`src/rtl/key_event_encoder.sv`:
```
// Key event encoder: turns debounced key presses into key codes with
// auto-repeat, queued in a FIFO drained by a valid/ready handshake.
// Ports: clk_500hz, rst_n (async low), isPressed[N*N], key_code/key_valid/
//        key_ready (FIFO head handshake), multi_key, overflow (drop pulse).
module key_event_encoder #(
  parameter int N            = 5,
  parameter int DEPTH        = 4,
  parameter int REPEAT_DELAY = 250,
  parameter int REPEAT_RATE  = 50
) (
  input  logic                     clk_500hz,
  input  logic                     rst_n,
  input  logic [N*N-1:0]           isPressed,
  output logic [$clog2(N*N)-1:0]   key_code,
  output logic                     key_valid,
  input  logic                     key_ready,
  output logic                     multi_key,
  output logic                     overflow
);

  localparam int CW   = $clog2(N*N);
  localparam int AW   = $clog2(DEPTH);
  localparam int MAXC = (REPEAT_DELAY > REPEAT_RATE) ?
                        REPEAT_DELAY : REPEAT_RATE;
  localparam int TW   = (MAXC > 1) ? $clog2(MAXC) : 1;
  localparam logic [TW-1:0] DLY_END  = TW'(REPEAT_DELAY - 1);
  localparam logic [TW-1:0] RATE_END = TW'(REPEAT_RATE - 1);
  localparam logic [AW:0]   FULL_CNT = (AW+1)'(DEPTH);

  typedef enum logic [1:0] {
    S_IDLE,
    S_HELD,
    S_RPT
  } state_t;

  state_t          state, state_nx;
  logic [N*N-1:0]  prev;
  logic [N*N-1:0]  rise;
  logic [CW-1:0]   idx, idx_nx;
  logic [CW-1:0]   hit_idx;
  logic [TW-1:0]   cnt, cnt_nx;
  logic            one_hot, many;
  logic            push;
  logic [CW-1:0]   push_code;

  logic [CW-1:0]   mem [DEPTH];
  logic [AW-1:0]   wp, rp;
  logic [AW:0]     count;
  logic            full, pop, wr_ok;

  assign rise    = isPressed & ~prev;
  assign one_hot = $onehot(isPressed);
  assign many    = !$onehot0(isPressed);

  always_comb begin
    hit_idx = '0;
    for (int i = 0; i < N*N; i++)
      if (isPressed[i]) hit_idx = CW'(i);
  end

  always_comb begin
    state_nx  = state;
    idx_nx    = idx;
    cnt_nx    = cnt;
    push      = 1'b0;
    push_code = idx;
    case (state)
      S_IDLE: begin
        if (one_hot && rise[hit_idx]) begin
          push      = 1'b1;
          push_code = hit_idx;
          idx_nx    = hit_idx;
          cnt_nx    = '0;
          state_nx  = S_HELD;
        end
      end
      S_HELD: begin
        if (!isPressed[idx]) begin
          state_nx = S_IDLE;
        end else if (REPEAT_DELAY != 0) begin
          if (cnt == DLY_END) begin
            push     = 1'b1;
            cnt_nx   = '0;
            state_nx = S_RPT;
          end else begin
            cnt_nx = cnt + 1'b1;
          end
        end
      end
      S_RPT: begin
        if (!isPressed[idx]) begin
          state_nx = S_IDLE;
        end else if (cnt == RATE_END) begin
          push   = 1'b1;
          cnt_nx = '0;
        end else begin
          cnt_nx = cnt + 1'b1;
        end
      end
      default: state_nx = S_IDLE;
    endcase
  end

  always_ff @(posedge clk_500hz or negedge rst_n) begin
    if (!rst_n) begin
      state     <= S_IDLE;
      prev      <= '0;
      idx       <= '0;
      cnt       <= '0;
      multi_key <= 1'b0;
    end else begin
      state     <= state_nx;
      prev      <= isPressed;
      idx       <= idx_nx;
      cnt       <= cnt_nx;
      multi_key <= (state_nx == S_IDLE) && many;
    end
  end

  assign full      = (count == FULL_CNT);
  assign key_valid = (count != '0);
  assign pop       = key_valid & key_ready;
  // A full FIFO still accepts a push when the head leaves on the same edge.
  assign wr_ok     = push && (!full || pop);
  assign key_code  = key_valid ? mem[rp] : '0;

  always_ff @(posedge clk_500hz) begin
    if (wr_ok) mem[wp] <= push_code;
  end

  always_ff @(posedge clk_500hz or negedge rst_n) begin
    if (!rst_n) begin
      wp       <= '0;
      rp       <= '0;
      count    <= '0;
      overflow <= 1'b0;
    end else begin
      if (wr_ok) wp <= wp + 1'b1;
      if (pop)   rp <= rp + 1'b1;
      case ({wr_ok, pop})
        2'b10:   count <= count + 1'b1;
        2'b01:   count <= count - 1'b1;
        default: count <= count;
      endcase
      overflow <= push && full && !pop;
    end
  end

endmodule

```
`config.mk`:
```
export PLATFORM = asap7
export DESIGN_NAME = key_event_encoder
export DESIGN_NICKNAME = d
export VERILOG_FILES = /design/src/rtl/key_event_encoder.sv
export SDC_FILE = /design/constraint.sdc
export NUM_CORES = 1
export LEC_CHECK = 0
export ABC_AREA = 0
export CAP_MARGIN = 25
export CORE_MARGIN = 2
export CORE_UTILIZATION = 55
export CORNER = TC
export DETAILED_ROUTE_END_ITERATION = 8
export DONT_BUFFER_PORTS = 1
export PLACE_DENSITY = 0.78
export SLEW_MARGIN = 5
export SYNTH_ARGS = -nofsm -noshare
export SYNTH_HDL_FRONTEND = slang
export SYNTH_SLANG_ARGS = --single-unit
```
`constraint.sdc`:
```
# times in ps, capacitances in fF
create_clock -name clk_500hz -period 675 [get_ports clk_500hz]
set_input_delay 67.5 -clock clk_500hz [delete_from_list [all_inputs] [get_ports clk_500hz]]
set_output_delay 67.5 -clock clk_500hz [all_outputs]
set_load 2 [all_outputs]
```
`asap7_excerpts/config.mk`:
```
# From asap7/config.mk (excerpt)
# A value set with ?= is a default, which the design's own settings replace.
export DONT_USE_CELLS          = *x1p*_ASAP7* *xp*_ASAP7*
export DONT_USE_CELLS          += SDF* ICG*
export PLACE_DENSITY ?= 0.60
export MIN_ROUTING_LAYER       ?= M2
export MIN_CLK_ROUTING_LAYER   ?= M4
export MAX_ROUTING_LAYER       ?= M7
```
`asap7_excerpts/tech.lef`:
```
# From asap7/lef/asap7_tech_1x_201209.lef (excerpt)
LAYER M2
  TYPE ROUTING ;
  DIRECTION HORIZONTAL ;
  WIDTH 0.018 ;
  PITCH 0.045 0.036 ;
END M2
LAYER M3
  TYPE ROUTING ;
  DIRECTION VERTICAL ;
  PITCH 0.036 ;
  WIDTH 0.018 ;
END M3
LAYER M4
  TYPE ROUTING ;
  DIRECTION HORIZONTAL ;
  PITCH 0.048 ;
  WIDTH 0.024 ;
END M4
LAYER M5
  TYPE ROUTING ;
  DIRECTION VERTICAL ;
  PITCH 0.048 ;
  WIDTH 0.024 ;
END M5
LAYER M6
  TYPE ROUTING ;
  DIRECTION HORIZONTAL ;
  PITCH 0.064 ;
  WIDTH 0.032 ;
END M6
LAYER M7
  TYPE ROUTING ;
  DIRECTION VERTICAL ;
  PITCH 0.064 ;
  WIDTH 0.032 ;
  TYPE ROUTING ;
  DIRECTION VERTICAL ;
END M7
# From asap7/lef/asap7sc7p5t_28_R_1x_220121a.lef (excerpt)
SITE asap7sc7p5t
  CLASS CORE ;
  SIZE 0.054 BY 0.270 ;
END asap7sc7p5t
```
`asap7_excerpts/setRC.tcl`:
```
# From asap7/setRC.tcl (excerpt)
# kohm/um and fF/um, for estimates until the routed wires are extracted.
set_layer_rc -layer M2 -resistance 4.62311E-02 -capacitance 1.84542E-01
set_layer_rc -layer M3 -resistance 3.63251E-02 -capacitance 1.53955E-01
set_layer_rc -layer M4 -resistance 2.03083E-02 -capacitance 1.89434E-01
set_layer_rc -layer M5 -resistance 1.93005E-02 -capacitance 1.71593E-01
set_layer_rc -layer M6 -resistance 1.18619E-02 -capacitance 1.76146E-01
set_layer_rc -layer M7 -resistance 1.25311E-02 -capacitance 1.47030E-01
set_wire_rc -signal -resistance 3.23151E-02 -capacitance 1.73323E-01
set_wire_rc -clock -resistance 5.13971E-02 -capacitance 1.44549E-01
```
`asap7_excerpts/cells.lib`:
```
/* Excerpt of the cell library that the flow read, with its values unchanged. It holds, for a
   selection of cell families, the type with the most total area after synthesis of run 1. It also
   covers part of the worst setup path after synthesis of run 1. Delay tables are given for some
   arcs of that path. Further tables are examples, with their first few index points only. Units and
   nominal conditions, the same in each file, are given once. Everything else is left out. */
/* asap7/lib/NLDM/asap7sc7p5t_AO_RVT_TT_nldm_211120.lib.gz */
library (asap7sc7p5t_AO_RVT_TT_nldm_211120) {
  delay_model : table_lookup;
  capacitive_load_unit (1,ff);
  leakage_power_unit : "1pW";
  time_unit : "1ps";
  voltage_unit : "1V";
  nom_temperature : 25;
  nom_voltage : 0.7;
  operating_conditions (PVT_0P7V_25C) {
    process : 1;
    temperature : 25;
    voltage : 0.7;
  }
  lu_table_template (delay_template_7x7_x1) {
    variable_1 : input_net_transition;
    variable_2 : total_output_net_capacitance;
  }
  cell (AO21x1_ASAP7_75t_R) {
    area : 0.08748;
    pin (Y) {
      direction : output;
      function : "(A1 * A2) + (B)";
      max_capacitance : 46.08;
      timing () {
        related_pin : "A1";
        timing_sense : positive_unate;
        timing_type : combinational;
        cell_fall (delay_template_7x7_x1) {
          index_1 ("5, 10, 20, 40, 80, 160, 320");
          index_2 ("0.72, 1.44, 2.88, 5.76, 11.52, 23.04, 46.08");
          values ( \
            "19.7031, 22.7409, 27.9998, 37.6705, 56.4655, 93.8288, 168.438", \
            "21.1685, 24.2102, 29.479, 39.152, 57.9507, 95.3155, 169.927", \
            "24.4273, 27.4572, 32.7291, 42.4191, 61.2048, 98.5724, 173.187", \
            "29.9196, 33.0527, 38.3962, 48.1216, 66.9248, 104.294, 178.916", \
            "37.4254, 40.6912, 46.1233, 55.9614, 74.99, 112.415, 187.007", \
            "47.9508, 51.4268, 57.055, 66.9553, 86.0345, 123.617, 198.318", \
            "62.997, 66.9094, 72.9047, 83.1086, 101.932, 139.464, 214.216" \
          );
        }
      }
    }
    pin (A1) {
      direction : input;
      capacitance : 0.556025;
    }
    pin (A2) {
      direction : input;
      capacitance : 0.57002;
    }
    pin (B) {
      direction : input;
      capacitance : 0.570737;
    }
  }
}
/* asap7/lib/NLDM/asap7sc7p5t_INVBUF_RVT_TT_nldm_220122.lib.gz */
library (asap7sc7p5t_INVBUF_RVT_TT_nldm_211120) {
  cell (INVx1_ASAP7_75t_R) {
    area : 0.04374;
    leakage_power () {
      value : 51.1588;
    }
    pin (Y) {
      direction : output;
      function : "!A";
      max_capacitance : 46.08;
    }
    pin (A) {
      direction : input;
      capacitance : 0.619928;
    }
  }
}
/* asap7/lib/NLDM/asap7sc7p5t_OA_RVT_TT_nldm_211120.lib.gz */
library (asap7sc7p5t_OA_RVT_TT_nldm_211120) {
  cell (OA21x2_ASAP7_75t_R) {
    area : 0.10206;
    leakage_power () {
      value : 177.822;
    }
    pin (Y) {
      direction : output;
      function : "(A1 * B) + (A2 * B)";
      max_capacitance : 92.16;
    }
    pin (A1) {
      direction : input;
      capacitance : 0.554684;
    }
    pin (A2) {
      direction : input;
      capacitance : 0.584891;
    }
    pin (B) {
      direction : input;
      capacitance : 0.572654;
    }
  }
}
/* asap7/lib/NLDM/asap7sc7p5t_SEQ_RVT_TT_nldm_220123.lib */
library (asap7sc7p5t_SEQ_RVT_TT_nldm_220123) {
  power_lut_template (passive_power_template_7x1) {
    variable_1 : input_transition_time;
  }
  cell (DFFASRHQNx1_ASAP7_75t_R) {
    area : 0.37908;
    leakage_power () {
      value : 288.555;
    }
    pin (QN) {
      direction : output;
      function : "IQN";
      max_capacitance : 46.08;
    }
    pin (CLK) {
      direction : input;
      capacitance : 0.462899;
      internal_power () {
        when : "(!D * !RESETN * !SETN * !QN)";
        rise_power (passive_power_template_7x1) {
          index_1 ("5, 10");
          values ( \
            "0.267014, 0.264108" \
          );
        }
      }
    }
    pin (D) {
      direction : input;
      capacitance : 0.561679;
    }
    pin (RESETN) {
      direction : input;
      capacitance : 0.73979;
    }
    pin (SETN) {
      direction : input;
      capacitance : 1.07945;
    }
    ff (IQN,IQNN) {
      clear : "!SETN";
      clocked_on : "CLK";
      next_state : "!D";
      preset : "!RESETN";
    }
  }
}
/* asap7/lib/NLDM/asap7sc7p5t_SIMPLE_RVT_TT_nldm_211120.lib.gz */
library (asap7sc7p5t_SIMPLE_RVT_TT_nldm_211120) {
  lu_table_template (delay_template_7x7_x1) {
    variable_1 : input_net_transition;
    variable_2 : total_output_net_capacitance;
  }
  cell (FAx1_ASAP7_75t_R) {
    area : 0.20412;
    pin (CON) {
      direction : output;
      function : "(!A * !B) + (!A * !CI) + (!B * !CI)";
      max_capacitance : 46.08;
    }
    pin (SN) {
      direction : output;
      function : "(A * B * !CI) + (A * !B * CI) + (!A * B * CI) + (!A * !B * !CI)";
      max_capacitance : 46.08;
      timing () {
        related_pin : "A";
        timing_sense : non_unate;
        timing_type : combinational;
        cell_fall (delay_template_7x7_x1) {
          index_1 ("5, 10, 20, 40, 80, 160, 320");
          index_2 ("0.72, 1.44, 2.88, 5.76, 11.52, 23.04, 46.08");
          values ( \
            "37.6963, 51.3093, 78.3153, 132.082, 239.667, 454.562, 884.123", \
            "39.3548, 52.9734, 79.995, 133.815, 240.946, 456.238, 885.907", \
            "42.1307, 55.8425, 82.9065, 136.755, 244.419, 459.025, 888.839", \
            "47.0917, 61.0362, 88.2461, 142.136, 249.527, 464.648, 894.369", \
            "55.6047, 70.3093, 98.3887, 152.604, 260.306, 474.938, 904.878", \
            "67.7653, 84.6533, 115.676, 172.79, 281.678, 496.243, 925.904", \
            "84.3929, 104.556, 141.272, 205.153, 319.879, 538.53, 966.149" \
          );
        }
      }
    }
    pin (A) {
      direction : input;
      capacitance : 1.82696;
    }
    pin (B) {
      direction : input;
      capacitance : 1.99671;
    }
    pin (CI) {
      direction : input;
      capacitance : 1.49446;
    }
  }
  cell (NAND2x1_ASAP7_75t_R) {
    area : 0.08748;
    leakage_power () {
      value : 91.2355;
    }
    pin (Y) {
      direction : output;
      function : "(!A) + (!B)";
      max_capacitance : 46.08;
    }
    pin (A) {
      direction : input;
      capacitance : 0.990183;
    }
    pin (B) {
      direction : input;
      capacitance : 0.990331;
    }
  }
  cell (OR3x1_ASAP7_75t_R) {
    area : 0.08748;
    pin (Y) {
      direction : output;
      function : "(A) + (B) + (C)";
      max_capacitance : 46.08;
      timing () {
        related_pin : "C";
        timing_sense : positive_unate;
        timing_type : combinational;
        cell_fall (delay_template_7x7_x1) {
          index_1 ("5, 10, 20, 40, 80, 160, 320");
          index_2 ("0.72, 1.44, 2.88, 5.76, 11.52, 23.04, 46.08");
          values ( \
            "27.9606, 31.5357, 37.4773, 47.77, 66.8839, 104.335, 178.991", \
            "29.074, 32.6708, 38.621, 48.8835, 68.0187, 105.477, 180.134", \
            "31.1625, 34.7543, 40.6799, 50.9759, 70.111, 107.56, 182.219", \
            "34.8504, 38.4776, 44.4442, 54.7112, 73.8859, 111.315, 185.969", \
            "40.131, 43.9123, 50.0861, 60.5315, 79.814, 117.305, 191.944", \
            "47.9471, 51.9898, 58.5046, 69.3361, 88.8213, 126.511, 201.259", \
            "60.1479, 64.6324, 71.6151, 82.9485, 102.859, 140.383, 215.225" \
          );
        }
      }
    }
    pin (A) {
      direction : input;
      capacitance : 0.591509;
    }
    pin (B) {
      direction : input;
      capacitance : 0.553062;
    }
    pin (C) {
      direction : input;
      capacitance : 0.553348;
    }
  }
}
```
# --- Cells and area after synthesis of run 1, for the excerpt's cell types ---
synth_cell_usage:
  columns: ["cell_type", "n", "area_um2"]
  rows:
  - ["DFFASRHQNx1", 49, 18.575]
  - ["NAND2x1", 54, 4.724]
  - ["OA21x2", 42, 4.287]
  - ["INVx1", 55, 2.406]
  - ["OR3x1", 23, 2.012]
  - ["AO21x1", 22, 1.925]
  - ["FAx1", 8, 1.633]
  - ["other types (36)", 220, 28.664]
  - ["all cells", 473, 64.225]

# --- Cell delays on the worst setup path before layout of run 1 ---
# No wires, ideal clock.
synth_path_start:
  path_kind: "in2reg"
  input_arrival_ps: 67.5
synth_arcs:
  columns: ["cell_type", "arc", "edges", "in_slew_ps", "load_cap_fF", "arc_delay_ps"]
  rows:
  - ["INVx1", "A->Y", "fall->rise", 0.0, 3.41, 15.9]
  - ["FAx1", "A->SN", "rise->fall", 31.9, 0.62, 43.1]
  - ["INVx1", "A->Y", "fall->rise", 26.8, 2.00, 19.6]
  - ["FAx1", "B->SN", "rise->rise", 24.0, 2.00, 61.9]
  - ["FAx1", "B->SN", "rise->fall", 69.1, 2.03, 81.6]
  - ["XNOR2x1", "B->Y", "fall->fall", 52.6, 2.35, 36.4]
  - ["XNOR2x2", "B->Y", "fall->rise", 29.1, 1.51, 35.1]
  - ["XNOR2x1", "B->Y", "rise->rise", 13.3, 4.36, 30.1]
  - ["XNOR2x2", "A->Y", "rise->fall", 44.6, 0.57, 41.8]
  - ["AO21x1", "A2->Y", "fall->fall", 9.3, 0.51, 19.2]
  - ["OR5x1", "E->Y", "fall->fall", 8.6, 2.69, 57.1]
  - ["OR4x1", "D->Y", "fall->fall", 30.2, 1.20, 44.0]
  - ["BUFx6f", "A->Y", "fall->fall", 17.5, 5.70, 22.6]
  - ["AO21x1", "A1->Y", "fall->fall", 11.3, 1.20, 23.6]
  - ["BUFx6f", "A->Y", "fall->fall", 13.0, 7.41, 22.1]
  - ["OR3x1", "C->Y", "fall->fall", 13.1, 1.50, 33.6]
  - ["AOI21x1", "A2->Y", "fall->rise", 17.8, 0.56, 12.9]
synth_path_end:
  t_arrival_ps: 668.0
  required_ps: 650.2
  slack_ps: -17.9

==> run metrics, run 1 <==
PostCTS Resize Cnt 0; slowest CP cell FAx1; Core ar. between 100 and 150 µm²; P&R area growth vs syn 12.80%; Fin Setup TNS 0 ps; YS warnings 1; DP HPWL 957.2 µm; Pwr per Cell Area ~4700 nW/µm²; Final period util 92.14%; Syn Inst Count between 400 and 500; chip width between 10 and 15 µm; die area 219.2 µm²; RSZ-0062 raised after global routing false; final wirelength ~1.3 mm; Synth cell types 43; Initial Util 56.76%; CTS tree built; Post-Place Cells 578; CTS H-tree lvls 3; CTS buffer count 9; die height around 15 µm; ys flop type DFFASRHQNx1; Placement Cell Area 66.78 µm²; Finished Cell Area 72.45 µm²; Synth Cell Area 64.23 µm²; minimum clock period 622.0 ps; clock sinks 69; HP Start isPressed[1]; post-CTS setup buffers 0; sequential fraction of the synthesis area 38.00%; Final Max Tran Viols 0; crit start category input pin; #FFs+latches synth 69; number of global-route vias before repair 4201; Total Power 343.3 µW; M4 WL approximately 150 µm; Antenna Nets Post-Route 0; peak supply drop 3.184 mV; Slew Limit Headroom 32.66%; I/O Pins 36; final non-filler cell total 641; M3 wire len 682 µm; clock transition at the registers of the reported paths 24 ps; nets@finish slightly below 600; R2R depth 10; class of the worst hold path input pin to register; Post-Route Utilization roughly 64%; Inserted Diodes 0; status complete, no violations; Root Driver BUFx4; Req. time, crit path between 700 and 800 ps; largest cells by area after synthesis DFFASRHQNx1, DFFHQNx1, NAND2x1, OA21x2, OA211x2; final-report hold violation count 0; top cell type's share of synthesized area about 29%; number of cells on the worst hold path 1; Leak roughly 54 nW; crit path from isPressed[15]; Hold Buf Count CTS 26; Avg Cell Area, Syn 0.1358 µm²; slack of the critical path ~53 ps; Final Setup Violations 0; WL per Instance around 2 µm; Stages on worst setup path 16; first-pass iteration count of the detailed router 4; vias per cell 7.236; CP Class input pin to register; slowest stage delay, CP between 60 and 70 ps; # Max-Cap Violations 0; DR iter-0 viols 80; Clock Tree Buf Depth 2; Fin Clk Skew 5.133 ps; Remaining DRCs 0; Critical Path AT 665 ps; family with the most delay on the worst path adder cells; leading area contributor after synthesis DFFASRHQNx1; slew of the pin with the lowest slew margin 215.5 ps; Setup WS pre-CTS -12.03 ps; reg2reg start idx[0]$_DFF_PN0_; largest net degree at the start of global routing 50; worst path bufs/invs 3; first-pass GRT wire length 2.018 mm; FMAX 1.608 GHz; Worst Setup End Kind register; CP Max Fanout 9; via count 4638; Total GRT Usage 7.185%; Cell Chain, Critical Path INVx2 -> FAx1 -> FAx1 -> INVx1 -> FAx1 -> XNOR2x2 -> XNOR2x2 -> XNOR2x1 -> XNOR2x2 -> AO21x1 -> OR5x1 -> BUFx3 -> OA21x2 -> AO21x1 -> OR3x1 -> AOI21x1; Clk Latency, worst-skew pair 64 ps; Rows 39; fraction of registers with async set/reset 71.01%; fraction of layout cells with a size suffix above 1 34.10%; WL M2 ~420 µm; Hold Slack 3.616 ps; Port Buffers 0; Overflow after GRT 0; GP Congestion 0.5523
-- worst paths after layout --
kind                                       to  slack, ps
min in group asynchronous  overflow$_DFF_PN0_         42
setup reg to reg           cnt[5]$_DFFE_PN0P_        181
hold reg to reg            cnt[5]$_DFFE_PN0P_         65
max in group asynchronous  prev[15]$_DFF_PN0_        589
hold / removal              prev[1]$_DFF_PN0_          4
setup / recovery           cnt[5]$_DFFE_PN0P_         53
-- where the power goes --
group / total (mW) / switching [mW] / internal [mW]
clock network: 0.106 / 0.0455 / 0.0604
logic: 0.114 / 0.0516 / 0.0627
registers: 0.123 / 0.0136 / 0.109
-- routing by layer --
| layer | vias to the layer above | track usage [%] | part of all wire (%) |
|---|---|---|---|
| M1 | 1733 | - | - |
| M2 | 2564 | 14.56 | 32 |
| M3 | 305 | 15.62 | 52 |
| M4 | 36 | 2.230 | 12 |
| M5 | 0 | 2.394 | 3.7 |
| M6 | 0 | 0 | 0 |
| M7 | - | 0 | 0 |
-- kinds of logic (layout without fill, tap and decap cells) --
logic type / Yosys count / count (layout) / synth area share (%)
XOR/XNOR: 14 / 14 / 3.564
buffers and inverters: 81 / 123 / 7.310
AO/OA/AOI/OAI: 134 / 134 / 24.04
other: 1 / 49 / 0.06810
adder cells (fa/ha/maj): 10 / 10 / 2.951
AND/OR/NAND/NOR: 164 / 164 / 24.06
flip-flops: 69 / 69 / 38.00
-- registers in the layout (all words and copies together), names as in the netlist --
register	count
rp	2
mem	20
wp	2
multi_key	1
overflow	1
state	2
prev	25
idx	5
count	3
cnt	8
-- cell usage in the layout (no fill, tap or decap), types with 2 or more instances in the layout --
cell	Yosys	layout
MAJx2	2	2
FAx1	8	8
OR4x1	18	18
INVx1	55	50
OR3x1	23	23
OA21x2	42	42
AO32x1	3	3
INVx2	1	6
AO211x2	4	4
INVx5	0	2
NOR2x2	2	2
BUFx4	0	9
AND4x1	8	8
XNOR2x2	10	11
AND2x2	7	7
OR5x1	2	2
AO21x1	22	22
NOR3x1	4	4
AOI21x1	10	10
BUFx3	5	4
AO22x1	2	2
DFFHQNx1	20	20
NOR2x1	15	15
XNOR2x1	3	2
NAND2x1	54	54
BUFx10	0	3
OR2x2	15	15
DFFASRHQNx1	49	49
AND3x1	11	11
OAI22x1	3	3
BUFx2	15	48
OA211x2	30	30
OAI21x1	11	11
NAND3x1	3	3
OA31x2	2	2
TIEHIx1	1	49
-- cell usage after synthesis (all sizes together), types with 10 or more instances --
library cell / n
OAI21: 11
OA21: 42
DFFHQN: 20
BUF: 25
OA211: 30
XNOR2: 13
INV: 56
AO21: 23
DFFASRHQN: 49
NOR2: 17
OR4: 18
AND3: 12
AOI21: 10
NAND2: 54
OR2: 15
OR3: 23
-- final cells by class --
class | count | area (µm²)
clock buffer | 14 | 2.041
clock inverter | 2 | 0.2041
fill | 563 | 40.71
inverter | 56 | 2.537
multi-input combinational | 322 | 35.06
sequential | 69 | 24.41
tap | 78 | 2.274
tie | 49 | 2.143
timing repair buffer | 51 | 3.776
Note: power is estimated with default switching activity, not from simulation.
==> run 2, diff against run 1 <==
--- a/config.mk
+++ b/config.mk
@@ -12,7 +12,8 @@
 export CORNER = TC
 export DETAILED_ROUTE_END_ITERATION = 8
 export DONT_BUFFER_PORTS = 1
-export PLACE_DENSITY = 0.78
+export GPL_TIMING_DRIVEN = 1
+export PLACE_DENSITY = 0.76
 export SLEW_MARGIN = 5
 export SYNTH_ARGS = -nofsm -noshare
 export SYNTH_HDL_FRONTEND = slang
==> constraint.sdc (replaced) <==
# times in ps, capacitances in fF
create_clock -name clk_500hz -period 501 [get_ports clk_500hz]
set_input_delay 50.1 -clock clk_500hz [delete_from_list [all_inputs] [get_ports clk_500hz]]
set_output_delay 50.1 -clock clk_500hz [all_outputs]
set_load 2 [all_outputs]
==> run 2 against run 1 <==
Non-clock buffer count increased by 54. Sequential share of layout area decreased by 2.4 points. Cell count is 8.4% higher. Setup slack worse by 120 ps. The run now ends with negative setup slack unresolved. Via count grew 3.6%. Largest cell class unchanged. Combinational power increased by 51%. Sequential power increased by 34%. Total power rose by 38%. Critical path depth unchanged. Wire length up 3.5%. First-iteration DRC count grew 88%.
==> run metrics, run 2 (synthesis gave the netlist of run 1 again) <==
status finished with violations; violations in the final reports negative setup slack; FMAX approximately 1.8 GHz; top layer in use M5; Fin Clk Skew 4.517 ps; nets@finish 648; Req. time, crit path 548 ps; Core ar. 113.2 µm²; fraction of layout cells with a size suffix above 1 40.36%; Critical Path AT ~600 ps; crit path from isPressed[15]; class of the worst hold path input pin to register; Slew Limit Headroom 26.82%; die height 14.81 µm; CTS tree built; Finished Cell Area between 70 and 80 µm²; WL per Instance 1.937 µm; R2R Setup Slk approximately 65 ps; Clk Latency, worst-skew pair 65 ps; Overflow after GRT 0; Leak roughly 63 nW; M3 wire len 736 µm; via count 4803; first-pass iteration count of the detailed router 4; number of global-route vias before repair 4499; GP Congestion 0.5515; worst setup path end count[2]$_DFFE_PN0P_; # Max-Cap Violations 0; Inserted Diodes 0; die area ~220 µm²; Setup WS pre-CTS -138.5 ps; most common cell after layout, fill and taps aside BUFx2; CTS H-tree lvls 3; Remaining DRCs 0; commonest cells after routing, fill and taps aside BUFx2, NAND2x1, INVx1, DFFASRHQNx1, TIEHIx1; CTS buffer count 9; CP Class input pin to register; crit start category input pin; minimum clock period 571.3 ps; Port Buffers 0; Final period util 114.0%; RSZ-0062 raised after global routing true; Clock Tree Buf Depth 2; Antenna Nets Post-Route 0; max reg flops 25; Pwr per Cell Area 6087 nW/µm²; clock sinks 69; Worst Setup End Kind register; DP HPWL 980.5 µm; chip width about 15 µm; Total GRT Usage about 7.6%; DR iter-0 viols 150; Root Driver BUFx4; Final Max Tran Viols 0; biggest regs prev x25, mem x20, cnt x8; clock transition at the registers of the reported paths 24 ps; Biggest register prev; P&R area growth vs syn 21.43%; CP Max Fanout 6; WL M2 ~420 µm; Final Setup Violations 40; largest net degree at the start of global routing 50; final-report hold violation count 0; R2R Path End count[2]$_DFFE_PN0P_; final wirelength around 1.3 mm; reg2reg start idx[1]$_DFF_PN0_; vias per cell 6.911; R2R depth 10; first-pass GRT wire length 2.145 mm; Initial Util a little under three fifths; Hold Slack 1.580 ps; Total Power 474.7 µW; Placement Cell Area 69.81 µm²; M4 WL 154 µm; Rows 39; slew of the pin with the lowest slew margin 234.2 ps; I/O Pins 36; peak supply drop 4.880 mV; slack of the critical path -70.25 ps; Filler cells 555
==> run 2: stage by stage <==
step	std cells	util (%)	TNS (ps)
2_1_floorplan	521	-	-4290
3_3_place_gp	603	61.69	-4692
3_5_place_dp	603	61.69	-5014
4_1_cts	674	67.38	-2188
5_1_grt	695	68.92	-2845
6_report	695	68.92	-2223
==> run 2: worst max-delay path, stage by stage <==
cell	delay, ps
INVx11	5
FAx1	63
FAx1	52
INVx1	20
FAx1	56
XNOR2x2	48
XNOR2x2	32
XNOR2x1	28
XNOR2x2	40
AO21x1	20
OR5x1	50
OR4x1	45
BUFx6f	26
AND3x1	20
AO22x1	29
XNOR2x2	29
==> run 2: what timing repair did <==
| item | 4_1_cts | 5_1_grt |
|---|---|---|
| hold buffers | 51 | 20 |
| setup buffers | 4 | 1 |
| gates resized for setup | 1 | 3 |
| gates cloned | 0 | 0 |
| setup endpoints to repair | 40 | 40 |
| pin swaps | 2 | 3 |
| hold endpoints to repair | 74 | 20 |
==> run 2: how the worst min path moves through the flow <==
stage             startpoint            endpoint  cells past startpoint
2_1_floorplan          rst_n  cnt[0]$_DFFE_PN0P_                      0
3_3_place_gp           rst_n  cnt[4]$_DFFE_PN0P_                      0
3_5_place_dp           rst_n  cnt[5]$_DFFE_PN0P_                      0
4_1_cts        isPressed[11]  prev[11]$_DFF_PN0_                      2
5_1_grt        isPressed[20]  prev[20]$_DFF_PN0_                      2
6_report       isPressed[20]  prev[20]$_DFF_PN0_                      2
==> run 2: final cells by class <==
class / instances / area [µm²] / area share [%]
inverter: 56 / 3.266 / 4.188
tap: 78 / 2.274 / 2.916
multi-input combinational: 322 / 35.27 / 45.22
sequential: 69 / 24.41 / 31.30
tie: 49 / 2.143 / 2.748
clock inverter: 3 / 0.2479 / 0.3178
clock buffer: 13 / 1.881 / 2.412
timing repair buffer: 105 / 8.500 / 10.90
==> run 2: routing by layer <==
layer | global-route usage, % | vias to the layer above
M1 | - | 1840
M2 | 15.27 | 2648
M3 | 16.86 | 287
M4 | 2.851 | 28
M5 | 1.646 | 0
M6 | 0 | 0
M7 | 0 | -
==> run 2: where the power goes <==
part           leakage, nW  internal [mW]  switching (mW)
combinational         47.3         0.0980          0.0739
clock                 2.82         0.0751          0.0624
sequential            12.7          0.148          0.0179
==> run 3, diff against run 2 <==
--- a/config.mk
+++ b/config.mk
@@ -5,14 +5,14 @@
 export SDC_FILE = /design/constraint.sdc
 export NUM_CORES = 1
 export LEC_CHECK = 0
-export ABC_AREA = 0
+export ABC_AREA = 1
 export CAP_MARGIN = 25
 export CORE_MARGIN = 2
 export CORE_UTILIZATION = 55
 export CORNER = TC
 export DETAILED_ROUTE_END_ITERATION = 8
 export DONT_BUFFER_PORTS = 1
-export GPL_TIMING_DRIVEN = 1
+export GPL_TIMING_DRIVEN = 0
 export PLACE_DENSITY = 0.76
 export SLEW_MARGIN = 5
 export SYNTH_ARGS = -nofsm -noshare
==> run 3 against run 2 <==
The run still ends with negative setup slack unresolved. Clock skew up 0.38 ps. Hold slack better by 12 ps. First-iteration DRC count decreased by 47%. Sequential power about the same. Maximum frequency down 4.7%.
==> run metrics, run 3 <==
DR iter-0 viols slightly below 80; clock sinks between 60 and 70; final wirelength approximately 1.5 mm; I/O Pins 36; Total Power 542.4 µW; number of global-route vias before repair 5130; multi-input logic area 41.54 µm²; slew of the pin with the lowest slew margin ~240 ps; Filler cells approximately 600; status finished with violations; die area 233.3 µm²; die height 15.28 µm; ys flop type DFFASRHQNx1; Inserted Diodes 0; top cell type's share of synthesized area a little over a quarter; internal power between 300 and 400 µW; commonest cells after routing, fill and taps aside INVx1, BUFx2, AO21x1; HP Start isPressed[8]; clock transition at the registers of the reported paths 25 ps; GP Congestion 0.6038; sequential fraction of the synthesis area 34.90%; Final Setup Violations approximately 40; slowest stage delay, CP between 70 and 80 ps; Biggest register prev; Leak 74.79 nW; WL per Instance 1.850 µm; largest cells by area after synthesis DFFASRHQNx1, DFFHQNx1, OAI21x1, NAND2x1, AO21x1; R2R depth 18; Req. time, crit path 552 ps; peak supply drop approximately 3.5 mV; Synth Cell Area 69.93 µm²; first-pass GRT wire length approximately 2.4 mm; CTS tree built; Sw Ratio 37.72%; Core ar. 123.7 µm²; biggest regs prev x25, mem x20, cnt x8; first-pass iteration count of the detailed router 4; synth cell count leaders INVx1, NAND2x1, AO21x1; FMAX around 1.7 GHz; Worst Setup End Kind register; vias per cell 6.607; leading area contributor after synthesis DFFASRHQNx1; slowest CP cell FAx1; RSZ-0062 raised after global routing true; minimum clock period about 600 ps; Pwr per Cell Area around 6200 nW/µm²; crit start category input pin; Final period util 119.7%; DP HPWL 1.056 mm; fraction of layout cells with a size suffix above 1 34.24%; NetSw 204.6 µW; most common cell after layout, fill and taps aside INVx1; final-report hold violation count 0; CP Max Fanout 7; Synth cell types 38; most common cell in the synthesized netlist INVx1; Clk Latency, worst-skew pair roughly 66 ps; slack of the critical path -98.47 ps; via count around 5.4k; Fin Clk Skew 4.901 ps; largest net degree at the start of global routing 50; FF/Latch Area 24.41 µm²; Final Max Tran Viols 0; class of the worst hold path input pin to register; CTS buffer count 9; Syn Inst Count between 500 and 600; P&R area growth vs syn 26.04%; Cell Chain, Critical Path INVx1 -> FAx1 -> INVx1 -> FAx1 -> XOR2x1 -> XOR2x1 -> XOR2x1 -> XOR2x1 -> XOR2x1 -> XOR2x1 -> OR2x2 -> AND5x1 -> AO21x1 -> NAND2x2 -> NOR2x2 -> BUFx6f -> BUFx6f -> OAI21x1; Post-Place Cells 684; worst hold endpoint multi_key$_DFF_PN0_; most frequent CP cell XOR2x1; number of cells on the worst hold path 3; Overflow after GRT 0; R2R Path End mem[0][0]$_DFFE_PP_; clock share of power 24.2%; final non-filler cell total 815; Initial Util 56.51%; # Max-Cap Violations 0; nets@finish 764; YS warnings 1; Avg Cell Area, Syn ~0.13 µm²; R2R Setup Slk -10 ps; CTS H-tree lvls 3; fraction of registers with async set/reset a little over 70%; Logic pwr share a little under half; max reg flops 25; Clock Tree Buf Depth 2; violations in the final reports negative setup slack; chip width approximately 15 µm; CP Class input pin to register; Total GRT Usage 7.927%; Critical Path AT between 600 and 700 ps; Remaining DRCs 0; sequential share of power a little under a third; Root Driver BUFx4; reg2reg start idx[1]$_DFF_PN0_; Rows 41; Slew Limit Headroom 24.32%; Antenna Nets Post-Route 0; #FFs+latches synth 69; Port Buffers 0
run 3: routing by layer:
layer | global-route usage [%] | vias up | routed length [µm]
M1 | - | 2070 | -
M2 | 15.74 | 2986 | 494
M3 | 17.90 | 290 | 824
M4 | 2.340 | 39 | 141
M5 | 2.296 | 0 | 47
M6 | 0 | 0 | 0
M7 | 0 | - | 0
run 3: critical path: cells and delay by family:
kind,cells,cell delay [ps]
AOI/OAI and AO/OA,2,36
buffers and inverters,4,89
xor gates and xnor gates,6,205
and+or+nand+nor,4,116
adders and majority gates,2,147
run 3: power by group through the flow:
stage | combinational (mW) | clock (mW) | sequential [mW]
after floorplan | 0.188 | 0 | 0.169
after global placement | 0.204 | 0 | 0.170
after detailed placement | 0.206 | 0 | 0.170
after CTS | 0.239 | 0.132 | 0.166
after global routing | 0.257 | 0.137 | 0.167
final | 0.245 | 0.131 | 0.166
run 3: worst max path at each step:
stage	start	end	slack, ps	cells past startpoint
floorplan	isPressed[5]	count[1]$_DFFE_PN0P_	-152	19
global placement	isPressed[5]	count[1]$_DFFE_PN0P_	-191	19
detailed placement	isPressed[5]	count[1]$_DFFE_PN0P_	-194	19
CTS	isPressed[5]	count[1]$_DFFE_PN0P_	-107	20
global route	isPressed[11]	mem[1][2]$_DFFE_PP_	-120	18
finish	isPressed[19]	mem[0][0]$_DFFE_PP_	-98	18
run 3: kinds of logic (layout without fill, tap and decap cells):
logic type | Yosys count | after routing | synth area share (%)
flip-flops | 69 | 69 | 34.90
buffers and inverters | 107 | 235 | 7.673
AND/OR/NAND/NOR | 179 | 182 | 24.52
AO/OA/AOI/OAI | 170 | 170 | 25.79
XOR/XNOR | 20 | 20 | 4.712
adder cells (fa/ha/maj) | 8 | 8 | 2.335
other | 1 | 49 | 0.06255
run 3: stage by stage:
step | setup TNS (ps) | hold slack, ps | util [%] | instance area [µm²] | setup slack, ps
finish | -3465 | 13.85 | 71.23 | 88.14 | -98.47
global route | -4353 | 11.65 | 71.23 | 88.14 | -120.3
CTS | -3842 | 0.1939 | 69.22 | 85.66 | -106.9
detailed placement | -7254 | 30.30 | 60.53 | 74.90 | -194.3
global placement | -7108 | 30.35 | 60.53 | 74.90 | -190.5
floorplan | -5474 | 28.94 | - | 72.51 | -151.7
run 3: timing repair:
action | 4_1_cts | 5_1_grt
resized for setup | 27 | 24
hold buffers | 65 | 11
setup endpoints to repair | 41 | 41
setup buffers | 29 | 7
pin swaps | 22 | 24
gates cloned | 2 | 1
hold endpoints to repair | 74 | 11
run 3: cell type report:
type	instances	area share, %
plain buffers	13	1.638
repair buffers	112	10.52
flip-flops and latches	69	27.69
clock inverters	5	0.5459
multi-input cells	380	47.13
tie cells	49	2.432
clock buffers	11	1.737
inverters	94	5.591
well taps	82	2.713
